$ cat src/rtl/mul_step_seq_if.sv
// ============================================================================
// mul_step_seq_if
// ----------------------------------------------------------------------------
// Bundles the signals between the multiply sequencer, its controlling
// microsequencer and the cascaded mc10181 adder slices.
//
// Vectors are big-endian [0:N-1]; bit 0 is the MSB.
//
// Signals:
//   start    controller -> seq   begin a multiply (sampled only in IDLE)
//   md       controller -> seq   multiplicand, captured on accepted start
//   mq       controller -> seq   multiplier, captured on accepted start
//   busy     seq -> controller   high while stepping
//   done     seq -> controller   one-cycle pulse, product valid
//   prodHi   seq -> controller   high half of the product (AC)
//   prodLo   seq -> controller   low half of the product (MQ)
//   aluS     seq -> slices       S[0:3] function select to every slice
//   aluM     seq -> slices       mode (1 = logic, 0 = arithmetic)
//   aluCIN   seq -> slices       carry into the least-significant slice
//   aluA     seq -> slices       A operand (always AC)
//   aluB     seq -> slices       B operand (always MD)
//   aluF     slices -> seq       combinational result
//   aluCOUT  slices -> seq       carry out of the most-significant slice
//
// Modports:
//   slave  : the sequencer side (mul_step_seq)
//   master : the controller / adder side
// ============================================================================
interface mul_step_seq_if #(
    parameter int WIDTH = 36
);
    logic               start;
    logic [0:WIDTH-1]   md;
    logic [0:WIDTH-1]   mq;
    logic               busy;
    logic               done;
    logic [0:WIDTH-1]   prodHi;
    logic [0:WIDTH-1]   prodLo;
    logic [0:3]         aluS;
    logic               aluM;
    logic               aluCIN;
    logic [0:WIDTH-1]   aluA;
    logic [0:WIDTH-1]   aluB;
    logic [0:WIDTH-1]   aluF;
    logic               aluCOUT;

    modport slave (
        input  start, md, mq, aluF, aluCOUT,
        output busy, done, prodHi, prodLo,
        output aluS, aluM, aluCIN, aluA, aluB
    );

    modport master (
        output start, md, mq, aluF, aluCOUT,
        input  busy, done, prodHi, prodLo,
        input  aluS, aluM, aluCIN, aluA, aluB
    );
endinterface

$ cat src/rtl/mul_step_seq.sv
// ============================================================================
// mul_step_seq
// ----------------------------------------------------------------------------
// Iterative unsigned shift-and-add multiplier sequencer. It does not contain
// an adder: it drives an external WIDTH-bit adder made of cascaded mc10181
// slices (function select, mode, carry-in, A = AC, B = MD) and captures the
// adder result F plus the top carry-out once per clock.
//
// Each RUN step:
//   F      = MQ.lsb ? AC + MD : AC        (carry-out 0 when passing AC)
//   AC    <= {COUT, F[0:WIDTH-2]}         (sum shifted right, carry re-enters)
//   MQ    <= {F[WIDTH-1], MQ[0:WIDTH-2]}  (sum LSB shifts into the multiplier)
// After WIDTH steps {AC, MQ} holds the 2*WIDTH-bit unsigned product.
//
// Ports:
//   clk    sole clock, rising edge
//   reset  synchronous, active-high; returns to IDLE with all registers zero
//   bus    mul_step_seq_if.slave: start/md/mq handshake, busy/done status,
//          prodHi/prodLo product and the adder-slice bus
//
// Parameters:
//   WIDTH  operand width; a multiple of 4 (one mc10181 per nibble)
// ============================================================================
module mul_step_seq #(
    parameter int WIDTH = 36
) (
    input  logic              clk,
    input  logic              reset,
    mul_step_seq_if.slave     bus
);

    localparam int CW = $clog2(WIDTH + 1);

    // mc10181 function codes used by the sequencer
    localparam logic [0:3] S_ADD   = 4'b0110;   // M=0: F = A plus B
    localparam logic [0:3] S_PASSA = 4'b0000;   // M=0: F = A, no carry
    localparam logic [0:3] S_LOGIC = 4'b1111;   // M=1: F = A, adder idle

    typedef enum logic [1:0] {
        ST_IDLE = 2'd0,
        ST_RUN  = 2'd1,
        ST_DONE = 2'd2
    } state_t;

    state_t             state_reg, state_next;
    logic [0:WIDTH-1]   ac_reg,    ac_next;
    logic [0:WIDTH-1]   mq_reg,    mq_next;
    logic [0:WIDTH-1]   md_reg,    md_next;
    logic [CW-1:0]      cnt_reg,   cnt_next;

    logic [0:3]         alu_s;
    logic               alu_m;
    logic               alu_cin;

    // ------------------------------------------------------------------
    // State and datapath registers
    // ------------------------------------------------------------------
    always_ff @(posedge clk) begin
        if (reset) begin
            state_reg <= ST_IDLE;
            ac_reg    <= '0;
            mq_reg    <= '0;
            md_reg    <= '0;
            cnt_reg   <= '0;
        end else begin
            state_reg <= state_next;
            ac_reg    <= ac_next;
            mq_reg    <= mq_next;
            md_reg    <= md_next;
            cnt_reg   <= cnt_next;
        end
    end

    // ------------------------------------------------------------------
    // Next-state, datapath update and adder control
    // ------------------------------------------------------------------
    always_comb begin
        state_next = state_reg;
        ac_next    = ac_reg;
        mq_next    = mq_reg;
        md_next    = md_reg;
        cnt_next   = cnt_reg;
        // Quiescent adder setting: logic mode, F follows A
        alu_s      = S_LOGIC;
        alu_m      = 1'b1;
        alu_cin    = 1'b0;

        unique case (state_reg)
            ST_IDLE: begin
                if (bus.start) begin
                    md_next    = bus.md;
                    mq_next    = bus.mq;
                    ac_next    = '0;
                    cnt_next   = CW'(WIDTH);
                    state_next = ST_RUN;
                end
            end

            ST_RUN: begin
                // The multiplier LSB picks add-or-pass for this step
                alu_s   = mq_reg[WIDTH-1] ? S_ADD : S_PASSA;
                alu_m   = 1'b0;
                alu_cin = 1'b0;

                // The carry-out is the bit a WIDTH-bit sum would lose; it
                // becomes the new MSB of AC as everything shifts right.
                ac_next  = {bus.aluCOUT, bus.aluF[0:WIDTH-2]};
                mq_next  = {bus.aluF[WIDTH-1], mq_reg[0:WIDTH-2]};
                cnt_next = cnt_reg - CW'(1);

                if (cnt_reg == CW'(1)) begin
                    state_next = ST_DONE;
                end
            end

            ST_DONE: begin
                state_next = ST_IDLE;
            end

            default: begin
                state_next = ST_IDLE;
            end
        endcase
    end

    // ------------------------------------------------------------------
    // Outputs
    // ------------------------------------------------------------------
    assign bus.busy   = (state_reg == ST_RUN);
    assign bus.done   = (state_reg == ST_DONE);
    assign bus.prodHi = ac_reg;
    assign bus.prodLo = mq_reg;
    assign bus.aluS   = alu_s;
    assign bus.aluM   = alu_m;
    assign bus.aluCIN = alu_cin;
    assign bus.aluA   = ac_reg;
    assign bus.aluB   = md_reg;

endmodule

$ cat src/flat_wrapper.sv
// flat-port wrapper written by rule: the top's interface ports become plain ports
module mul_step_seq_flat 
#(
    parameter int WIDTH = 36
)
  (clk, reset, bus_start, bus_md, bus_mq, bus_aluF, bus_aluCOUT, bus_busy, bus_done, bus_prodHi, bus_prodLo, bus_aluS, bus_aluM, bus_aluCIN, bus_aluA, bus_aluB);
  mul_step_seq_if #(.WIDTH(WIDTH)) bus_i ();
  input  logic clk;
  input  logic reset;
  input wire logic [$bits(bus_i.start)-1:0] bus_start;
  input wire logic [$bits(bus_i.md)-1:0] bus_md;
  input wire logic [$bits(bus_i.mq)-1:0] bus_mq;
  input wire logic [$bits(bus_i.aluF)-1:0] bus_aluF;
  input wire logic [$bits(bus_i.aluCOUT)-1:0] bus_aluCOUT;
  output wire logic [$bits(bus_i.busy)-1:0] bus_busy;
  output wire logic [$bits(bus_i.done)-1:0] bus_done;
  output wire logic [$bits(bus_i.prodHi)-1:0] bus_prodHi;
  output wire logic [$bits(bus_i.prodLo)-1:0] bus_prodLo;
  output wire logic [$bits(bus_i.aluS)-1:0] bus_aluS;
  output wire logic [$bits(bus_i.aluM)-1:0] bus_aluM;
  output wire logic [$bits(bus_i.aluCIN)-1:0] bus_aluCIN;
  output wire logic [$bits(bus_i.aluA)-1:0] bus_aluA;
  output wire logic [$bits(bus_i.aluB)-1:0] bus_aluB;
  assign bus_i.start = bus_start;
  assign bus_i.md = bus_md;
  assign bus_i.mq = bus_mq;
  assign bus_i.aluF = bus_aluF;
  assign bus_i.aluCOUT = bus_aluCOUT;
  assign bus_busy = bus_i.busy;
  assign bus_done = bus_i.done;
  assign bus_prodHi = bus_i.prodHi;
  assign bus_prodLo = bus_i.prodLo;
  assign bus_aluS = bus_i.aluS;
  assign bus_aluM = bus_i.aluM;
  assign bus_aluCIN = bus_i.aluCIN;
  assign bus_aluA = bus_i.aluA;
  assign bus_aluB = bus_i.aluB;
  mul_step_seq #(.WIDTH(WIDTH)) u_core (.clk(clk), .reset(reset), .bus(bus_i));
endmodule
$ cat config.mk
export PLATFORM = asap7
export DESIGN_NAME = mul_step_seq_flat
export DESIGN_NICKNAME = d
export VERILOG_FILES = /design/src/rtl/mul_step_seq_if.sv /design/src/rtl/mul_step_seq.sv /design/src/flat_wrapper.sv
export SDC_FILE = /design/constraint.sdc
export NUM_CORES = 1
export LEC_CHECK = 0
export BUFFER_PORTS_ARGS = -buffer_cell BUFx4_ASAP7_75t_R
export CAP_MARGIN = 20
export CORE_MARGIN = 1
export CORE_UTILIZATION = 50
export CORNER = BC
export CTS_BUF_LIST = BUFx4_ASAP7_75t_R BUFx8_ASAP7_75t_R
export CTS_CLUSTER_DIAMETER = 40
export DETAILED_ROUTE_END_ITERATION = 10
export HOLD_SLACK_MARGIN = 8.0
export PLACE_DENSITY = 0.91
export SYNTH_ARGS = -nofsm -noshare
export SYNTH_HDL_FRONTEND = slang
export SYNTH_SLANG_ARGS = --single-unit
$ cat constraint.sdc
# times in ps, capacitances in fF
create_clock -name clk -period 200 [get_ports clk]
set_input_delay 20 -clock clk [delete_from_list [all_inputs] [get_ports clk]]
set_output_delay 20 -clock clk [all_outputs]
set_load 1 [all_outputs]
==> qor.csv, run 1 <==
metric,value,unit
p_leak,78.72,nW
wirelength_m2,676,um
firstDrtPassIters,4,
ys_types,23,
grtUsageTotal,14.36,%
syn2layout_area_growth,62.09,%
yosysTopAreaCell,DFFHQNx1,
drt_first_iter_violations,164,
die-area,201.1,um2
fillers,533,
async_flop_share,0,%
grt_max_degree,69,
die_x,14.18,um
grt_overflow_total,0,
start_util,51.39,%
synthMostInstantiatedCell,DFFHQNx1,
synth_top_cells_by_count,"116 x DFFHQNx1, 115 x INVx1, 75 x OA211x2",
portBuffers,262,
yosysSeqAreaShare,45.60,%
cp.arrival,244,ps
max_slew_margin,54.69,%
rsz0062_at_grt,false,
wl_per_cell,2.150,um
ant_nets,0,
wl_m4,320,um
drc,0,
power.density,21580,nW/um2
synth_nets,718,
vias_per_cell,6.607,
cp_cell_sequence,BUFx10 > BUFx3 > AND3x1 > BUFx6f > AO32x1 > BUFx2,
criticalPathCategory,reg2reg,
r2r-end,u_core.bus.aluA[32],
max_stage_delay,43,ps
yosys_warnings,1,
synth.area.top_cells,"DFFHQNx1 46%, OA211x2 12%, NAND2x1 8.6%",
synthFlopType,DFFHQNx1,
clock-root-buffer,BUFx4,
die_h,14.18,um
regArea,33.83,um2
final_nets,1156,
max_freq,5135,MHz
crit_path_start_kind,flip-flop,
synth.avg_cell_area,0.1224,um2
worstSetupPathDepth,6,
worstRegToRegCells,6,
hpwl,1425,um
cp_max_fo,36,
min_period,194.7,ps
drv_cap,0,
top_layer_used,M5,
cts_buffers,17,
grt_first_pass_wirelength,3598,um
slew_viol_final,0,
crit_family,buffers and inverters,
wirelength,2462,um
multi_input_area,28.40,um2
clock_latency,56,ps
finClkSkew,2.997,ps
drive_gt1_share,59.41,%
htreeDepth,4,
status,"complete, no violations",
clk_pin_slew_worst_paths,12,ps
hold_depth,4,
min_path_type,in2reg,
peakVddDrop,7611,uV
path_buf_inv,4,
ys_seq_elements,116,
max_slew.worst_pin.slew,145.0,ps
grt_pass1_vias,7220,
route.m3.wl,1304,um
row_count,44,
syn_inst,606,
worstHoldEndpoint,u_core.bus.prodLo[0],
layout_setup_ws,5.252,ps
yosysTopAreaCellShare,45.60,%
end_kind,flip-flop,
clock_path_buffers,2,
dp_slack,26.52,ps
cts_tree,done,
vias,7565,
cp.required,249,ps
finalHoldViolCount,0,
coreArea,144.3,um2
crit_path_top_delay_cell,DFFHQNx1,
numClockSinks,116,
rr_startpoint,u_core.state_reg[1],
ioPinCount,264,
hold_slack,12.03,ps
syn_area,74.18,um2
r2r_slack,5,ps
setup-violations-final,0,
antenna_cells,0,
gp_congestion,0.5767,
period_share,97.37,%
min_from,bus_aluF[0],
==> through the flow <==
stage	util (%)	setup TNS (ps)	area (um2)	cells	power (mW)
6_report	83.30	0	120.2	1145	2.595
5_1_grt	83.30	0	120.2	1145	2.650
4_1_cts	81.21	-3.904	117.2	1107	2.554
3_5_place_dp	68.24	0	98.50	882	1.646
3_3_place_gp	68.24	0	98.50	882	1.637
2_1_floorplan	-	0	74.18	606	1.406
==> power breakdown <==
part           leakage (nW)  internal, mW  switching, mW
sequential             18.7         0.981         0.0528
clock                  3.54         0.484          0.361
combinational          56.4         0.441          0.276
total                  78.7          1.91          0.689
==> repair_timing <==
item	in CTS	in global routing
cloned	4	0
endpoints found under the setup margin	4	37
pin swaps	0	1
resized for setup	3	6
endpoints found under the hold margin	112	36
hold buffers	185	36
setup buffers	4	3
==> worst max-delay path by stage <==
stage,to,slack [ps],startpoint
floorplan,u_core.bus.prodLo[10],35,u_core.state_reg[1]
global placement,u_core.bus.aluB[6],28,u_core.state_reg[0]
detailed placement,u_core.bus.aluB[9],27,u_core.state_reg[0]
CTS,bus_aluS[1],-2,u_core.state_reg[1]
global route,bus_busy,1,u_core.state_reg[1]
finish,u_core.bus.aluA[32],5,u_core.state_reg[1]
==> logic make-up (layout without fill, tap and decap cells) <==
family | count (synthesis) | count (layout) | share of synthesized area (%)
buffers and inverters | 207 | 658 | 16.16
AOI/OAI and AO/OA | 157 | 157 | 23.19
and+or+nand+nor | 123 | 123 | 14.56
DFF | 116 | 116 | 45.60
xor gates and xnor gates | 2 | 2 | 0.4324
other | 1 | 1 | 0.05896
==> final cells by class <==
class                      instances  area share (%)
clock buffer                      22           3.019
sequential                       116           28.13
inverter                         118           4.341
timing repair buffer             508           38.16
tie                                1         0.03638
clock inverter                    10          0.5578
multi-input combinational        282           23.62
tap                               88           2.134
==> worst min-delay path, cell delays in order <==
cell and delay, ps:
BUFx4 16, AND3x1 12, AO21x1 12, OA211x2 21
==> layer usage <==
metal / up-vias / GRT usage, %
M5: 0 / 5.570
M1: 2853 / -
M6: 0 / 0
M7: - / 0
M4: 198 / 6.425
M2: 3809 / 25.51
M3: 705 / 32.02
==> cell usage in the layout, fill, tap and decap left out, types with 2 or more instances in the layout <==
cell      count
BUFx6f        5
AND2x2        4
INVx2         8
AO32x1       38
INVx3         4
OA211x2      75
NOR2x1        2
NAND2x1      72
AOI21x1       2
AND3x1       39
BUFx8        19
INVx1       115
AO22x1        2
BUFx4f        2
BUFx3        13
DFFHQNx1    116
BUFx2       221
BUFx12f       2
AND4x1        2
BUFx4       267
AO21x1       38
No activity file was read; power rests on OpenSTA's default activity.
==> run 2: changes to the inputs <==
==> constraint.sdc (replaced) <==
# times in ps, capacitances in fF
create_clock -name clk -period 200 [get_ports clk]
set_input_delay 40 -clock clk [delete_from_list [all_inputs] [get_ports clk]]
set_output_delay 40 -clock clk [all_outputs]
set_load 1 [all_outputs]
==> run 2 against run 1 <==
  * The flow now finishes with violations (negative setup slack)
  * Register-to-register slack barely moved
  * Count of clock-buffer cells in the layout increased by 2
  * Non-clock buffer count down 143
  * Worst setup slack got worse by 8.3 ps
  * Fmax is 4.1% lower
  * Clock power rose by 6.4%
  * Sequential power is essentially flat
  * Critical path type is now reg2out
  * Largest cell class unchanged
==> qor.csv, run 2 (synthesized netlist as in run 1, its figures left out) <==
metric,value,unit,change
status,finished with violations,,
violations,negative setup slack,,
die_h,14.18,um,unchanged
rsz0062_at_grt,true,,
clock_latency,57,ps,about the same
power,2.577,mW,-0.71%
max_freq,4925,MHz,-4.1%
multi_input_area,28.40,um2,unchanged
min_from,reset,,
finClkSkew,3.515,ps,+0.5177 ps
firstDrtPassIters,4,,unchanged
drv_cap,0,,unchanged
min_path_type,in2reg,,
grt_pass1_vias,6565,,-9.1%
end_kind,output pin,,
numClockSinks,116,,unchanged
grtUsageTotal,12.27,%,-2.1 points
grt_max_degree,79,,+14%
drive_gt1_share,53.17,%,-6.2 points
clk_pin_slew_worst_paths,11,ps,about the same
clock_path_buffers,2,,unchanged
vias,6657,,-12%
finalHoldViolCount,0,,unchanged
grt_first_pass_wirelength,3116,um,-13%
hpwl,1432,um,+0.53%
clock-root-buffer,BUFx4,,
wirelength,2040,um,-17%
final_nets,1013,,-12%
setup-violations-final,2,,+2
p_leak,72.21,nW,-8.3%
wl_per_cell,2.036,um,-5.3%
syn2layout_area_growth,48.64,%,
slew_viol_final,0,,unchanged
criticalPathCategory,reg2out,,
vias_per_cell,6.644,,+0.56%
cp.arrival,163,ps,-81 ps
crit_path_start_kind,flip-flop,,
period_share,101.5,%,+4.2 points
max_slew.worst_pin.slew,79.00,ps,-66.00 ps
power.density,23370,nW/um2,+8.3%
layout_common_cells,"259 x BUFx4, 116 x DFFHQNx1, 114 x INVx1",,
route.m3.wl,989,um,-24%
finalNonFillerCells,1002,,-12%
ant_nets,0,,unchanged
min_period,203.1,ps,+8.302 ps
cts_tree,done,,
htreeDepth,4,,unchanged
final_common_cell,BUFx4,,
antenna_cells,0,,unchanged
peakVddDrop,6439,uV,-15%
cp.required,160,ps,-89 ps
critPathLaunch,u_core.state_reg[0],,
regArea,33.83,um2,unchanged
die-area,201.1,um2,unchanged
portBuffers,262,,unchanged
ioPinCount,264,,unchanged
die_x,14.18,um,unchanged
drt_first_iter_violations,150,,-8.5%
max_slew_margin,75.31,%,+21 points
wl_m4,252,um,-21%
cp_max_fo,3,,-92%
row_count,44,,unchanged
grt_overflow_total,0,,unchanged
wirelength_m2,627,um,-7.2%
fillers,591,,+11%
drc,0,,unchanged
cts_buffers,17,,unchanged
layout_setup_ws,-3.050,ps,-8.302 ps
place_inst,884,,+0.23%
start_util,51.39,%,unchanged
gp_congestion,0.5845,,+1.4%
coreArea,144.3,um2,unchanged
rr_startpoint,u_core.state_reg[1],,
-- run 2: changes by cell type in the layout (fill, tap and decap cells not counted), sizes merged --
cell  previous run  this run
INV            128       126
BUF            530       389
-- run 2: area by class of cell --
type | instances | area share, %
flip-flops and latches | 116 | 30.68
multi-input cells | 282 | 25.76
clock inverters | 8 | 0.5024
repair buffers | 365 | 32.16
tie cells | 1 | 0.03967
clock buffers | 24 | 3.742
well taps | 88 | 2.327
inverters | 118 | 4.800
-- run 2: final timing paths --
| kind | endpoint | slack [ps] | depth (start not counted) |
|---|---|---|---|
| min reg2reg | u_core.bus.aluA[21] | 49 | 2 |
| max reg2reg | u_core.bus.aluA[31] | 4 | 7 |
| min | u_core.state_reg[0] | 11 | 3 |
| max | bus_aluS[2] | -3 | 3 |
-- run 2: repair_timing --
action	CTS	global route
setup buffers	7	3
hold endpoints to repair	75	0
endpoints found under the setup margin	6	47
gates cloned	2	0
gates resized for setup	10	6
pin swaps	1	2
hold buffers	74	0
-- run 2: per-layer routing --
layer  global-route usage, %  part of all wire, %  vias up
M1                         -                    -     2567
M5                     6.095                  8.3        2
M3                     25.07                   48      535
M7                         0                    0        -
M6                         0                    0        0
M4                     5.821                   12      184
M2                     23.07                   31     3369
-- run 2: power by group --
part           switching, mW  internal, mW  total [mW]  leakage, nW
combinational          0.253         0.394       0.646         49.5
clock                  0.352         0.547       0.899         3.94
sequential            0.0508         0.981        1.03         18.7
total                  0.656          1.92        2.58         72.2
-- run 2: worst max-delay path: stages, from the launching register on --
cell      delay [ps]
DFFHQNx1          43
BUFx3             19
OR3x1             27
BUFx4f            16
-- run 2: stage by stage --
step / util, % / hold WS, ps / setup slack [ps] / setup TNS, ps / cell area, um2
2_1_floorplan: - / 42.62 / 33.50 / 0 / 74.18
3_3_place_gp: 68.40 / 47.39 / 17.54 / 0 / 98.74
3_5_place_dp: 68.40 / 48.31 / 17.52 / 0 / 98.74
4_1_cts: 76.14 / 9.216 / -11.53 / -22.99 / 109.9
5_1_grt: 76.39 / 8.834 / -8.842 / -24.85 / 110.3
6_report: 76.39 / 11.46 / -3.050 / -6.055 / 110.3
==> run 3: changes to the inputs <==
--- a/config.mk
+++ b/config.mk
@@ -14,7 +14,7 @@
 export CTS_CLUSTER_DIAMETER = 40
 export DETAILED_ROUTE_END_ITERATION = 10
 export HOLD_SLACK_MARGIN = 8.0
-export PLACE_DENSITY = 0.91
+export PLACE_DENSITY = 0.85
 export SYNTH_ARGS = -nofsm -noshare
 export SYNTH_HDL_FRONTEND = slang
 export SYNTH_SLANG_ARGS = --single-unit
==> run 3 against run 2 <==
  * The run still ends with negative setup slack unresolved
  * Non-clock buffer count decreased by 5
  * Final cell count decreased by 0.60%
  * Global-route usage fell by 0.42 points
  * Cell area is 1.0% lower
  * Clock skew down 0.45 ps
  * Largest cell class unchanged
==> qor.csv, run 3 (synthesized netlist as in run 1, its figures left out) <==
metric,value,unit,change
crit_path_start_kind,flip-flop,,
clock-root-buffer,BUFx4,,
firstDrtPassIters,3,,-1
start_util,51.39,%,unchanged
power.share.clock,33.3,%,-1.6 points
numClockSinks,116,,unchanged
vias,6651,,-0.090%
fin_area,109.2,um2,-1.0%
p_leak,71.24,nW,-1.3%
portBuffers,262,,unchanged
peakVddDrop,8515,uV,+32%
clock_path_buffers,2,,unchanged
drc,0,,unchanged
pwr-share-seq,41.2,%,+1.2 points
cp.required,160,ps,about the same
coreArea,144.3,um2,unchanged
finalHoldViolCount,0,,unchanged
drive_gt1_share,52.97,%,-0.20 points
htreeDepth,4,,unchanged
cts_tree,done,,
final_nets,1008,,-0.49%
max_slew_margin,50.32,%,-25 points
violations,negative setup slack,,
die-area,201.1,um2,unchanged
slew_viol_final,0,,unchanged
min_period,202.5,ps,-0.5331 ps
max_freq,4938,MHz,+0.26%
drv_cap,0,,unchanged
grt_max_degree,113,,+43%
layout_setup_ws,-2.517,ps,+0.5331 ps
finClkSkew,3.063,ps,-0.4519 ps
cts_buffers,17,,unchanged
final_common_cell,BUFx4,,
die_x,14.18,um,unchanged
period_share,101.3,%,-0.27 points
setup-violations-final,2,,unchanged
max_slew.worst_pin.slew,159.0,ps,+79.97 ps
grtUsageTotal,11.85,%,-0.42 points
criticalPathCategory,reg2out,,
grt_pass1_vias,6333,,-3.5%
vias_per_cell,6.678,,+0.51%
die_h,14.18,um,unchanged
layout_common_cells,"258 x BUFx4, 115 x DFFHQNx1, 114 x INVx1",,
wl_per_cell,2.023,um,-0.63%
row_count,44,,unchanged
antenna_cells,0,,unchanged
gp_congestion,0.5685,,-2.7%
cp.arrival,163,ps,about the same
syn2layout_area_growth,47.15,%,
wirelength,2015,um,-1.2%
end_kind,output pin,,
ant_nets,0,,unchanged
ioPinCount,264,,unchanged
status,finished with violations,,
clock_latency,56,ps,about the same
p_int,1.855,mW,-3.4%
power_frac_comb,25.5,%,+0.4 points
min_path_type,in2reg,,
placedInstanceArea,98.27,um2,-0.47%
clk_pin_slew_worst_paths,11,ps,about the same
p_sw,0.6512,mW,-0.67%
grt_overflow_total,0,,unchanged
drt_first_iter_violations,248,,+65%
power.density,22960,nW/um2,-1.7%
fillers,621,,+5.1%
hpwl,1422,um,-0.75%
switching_share,25.98,%,+0.54 points
dp_slack,17.56,ps,+0.04760 ps
rsz0062_at_grt,true,,
grt_first_pass_wirelength,3012,um,-3.3%
cp_max_fo,4,,+1
==> run 3: layout make-up <==
cell class                 count  area [um2]  area share (%)
tie                            1     0.04374         0.04007
inverter                     118       5.249           4.808
tap                           88       2.566           2.351
multi-input combinational    282       28.40           26.02
clock buffer                  22       3.630           3.326
sequential                   116       33.84           31.00
clock inverter                 9      0.6561          0.6010
timing repair buffer         360       34.77           31.86
==> run 3: final timing paths <==
kind,from,end,slack (ps),cells after the start
worst max-delay path,u_core.state_reg[1],bus_aluS[1],-3,4
worst min-delay path,reset,u_core.cnt_reg[5],10,3
worst min register to register,u_core.bus.aluA[30],u_core.bus.aluA[30],48,2
worst max register to register,u_core.state_reg[1],u_core.bus.aluA[20],19,5
==> run 3: per-layer routing <==
layer | vias to the layer above | track usage (%) | part of all wire, % | wire length, um
M1 | 2556 | - | - | -
M2 | 3330 | 24.82 | 33 | 672
M3 | 577 | 22.79 | 47 | 946
M4 | 188 | 4.975 | 12 | 244
M5 | 0 | 5.591 | 7.5 | 151
M6 | 0 | 0 | 0 | 0
M7 | - | 0 | 0 | 0
==> run 3: repair_timing <==
item	CTS	global route
hold endpoints to repair	47	28
gates cloned	1	0
pin swaps	2	2
resized for setup	13	6
hold buffers	45	28
endpoints found under the setup margin	7	7
setup buffers	8	1
==> run 3: per-stage QoR <==
stage	TNS, ps	cells	utilization, %	hold WS, ps	total power, mW
finish	-4.921	996	75.63	10.30	2.507
detailed placement	0	882	68.08	47.95	1.643
CTS	-10.76	967	74.06	8.015	2.494
global placement	0	882	68.08	47.49	1.635
global route	-36.01	996	75.63	7.929	2.573
floorplan	0	606	-	42.62	1.406
==> run 3: worst max-delay path, stage by stage, from the launching register on <==
cell      delay, ps
DFFHQNx2         43
BUFx6f           15
INVx4             5
OR3x1            25
BUFx4f           17
==> run 3: power by group through the flow <==
| stage | sequential, mW | clock (mW) | combinational, mW |
|---|---|---|---|
| floorplan | 1.05 | 0 | 0.355 |
| global placement | 1.05 | 0 | 0.581 |
| detailed placement | 1.06 | 0 | 0.587 |
| CTS | 1.03 | 0.841 | 0.621 |
| global route | 1.04 | 0.873 | 0.664 |
| finish | 1.03 | 0.835 | 0.639 |
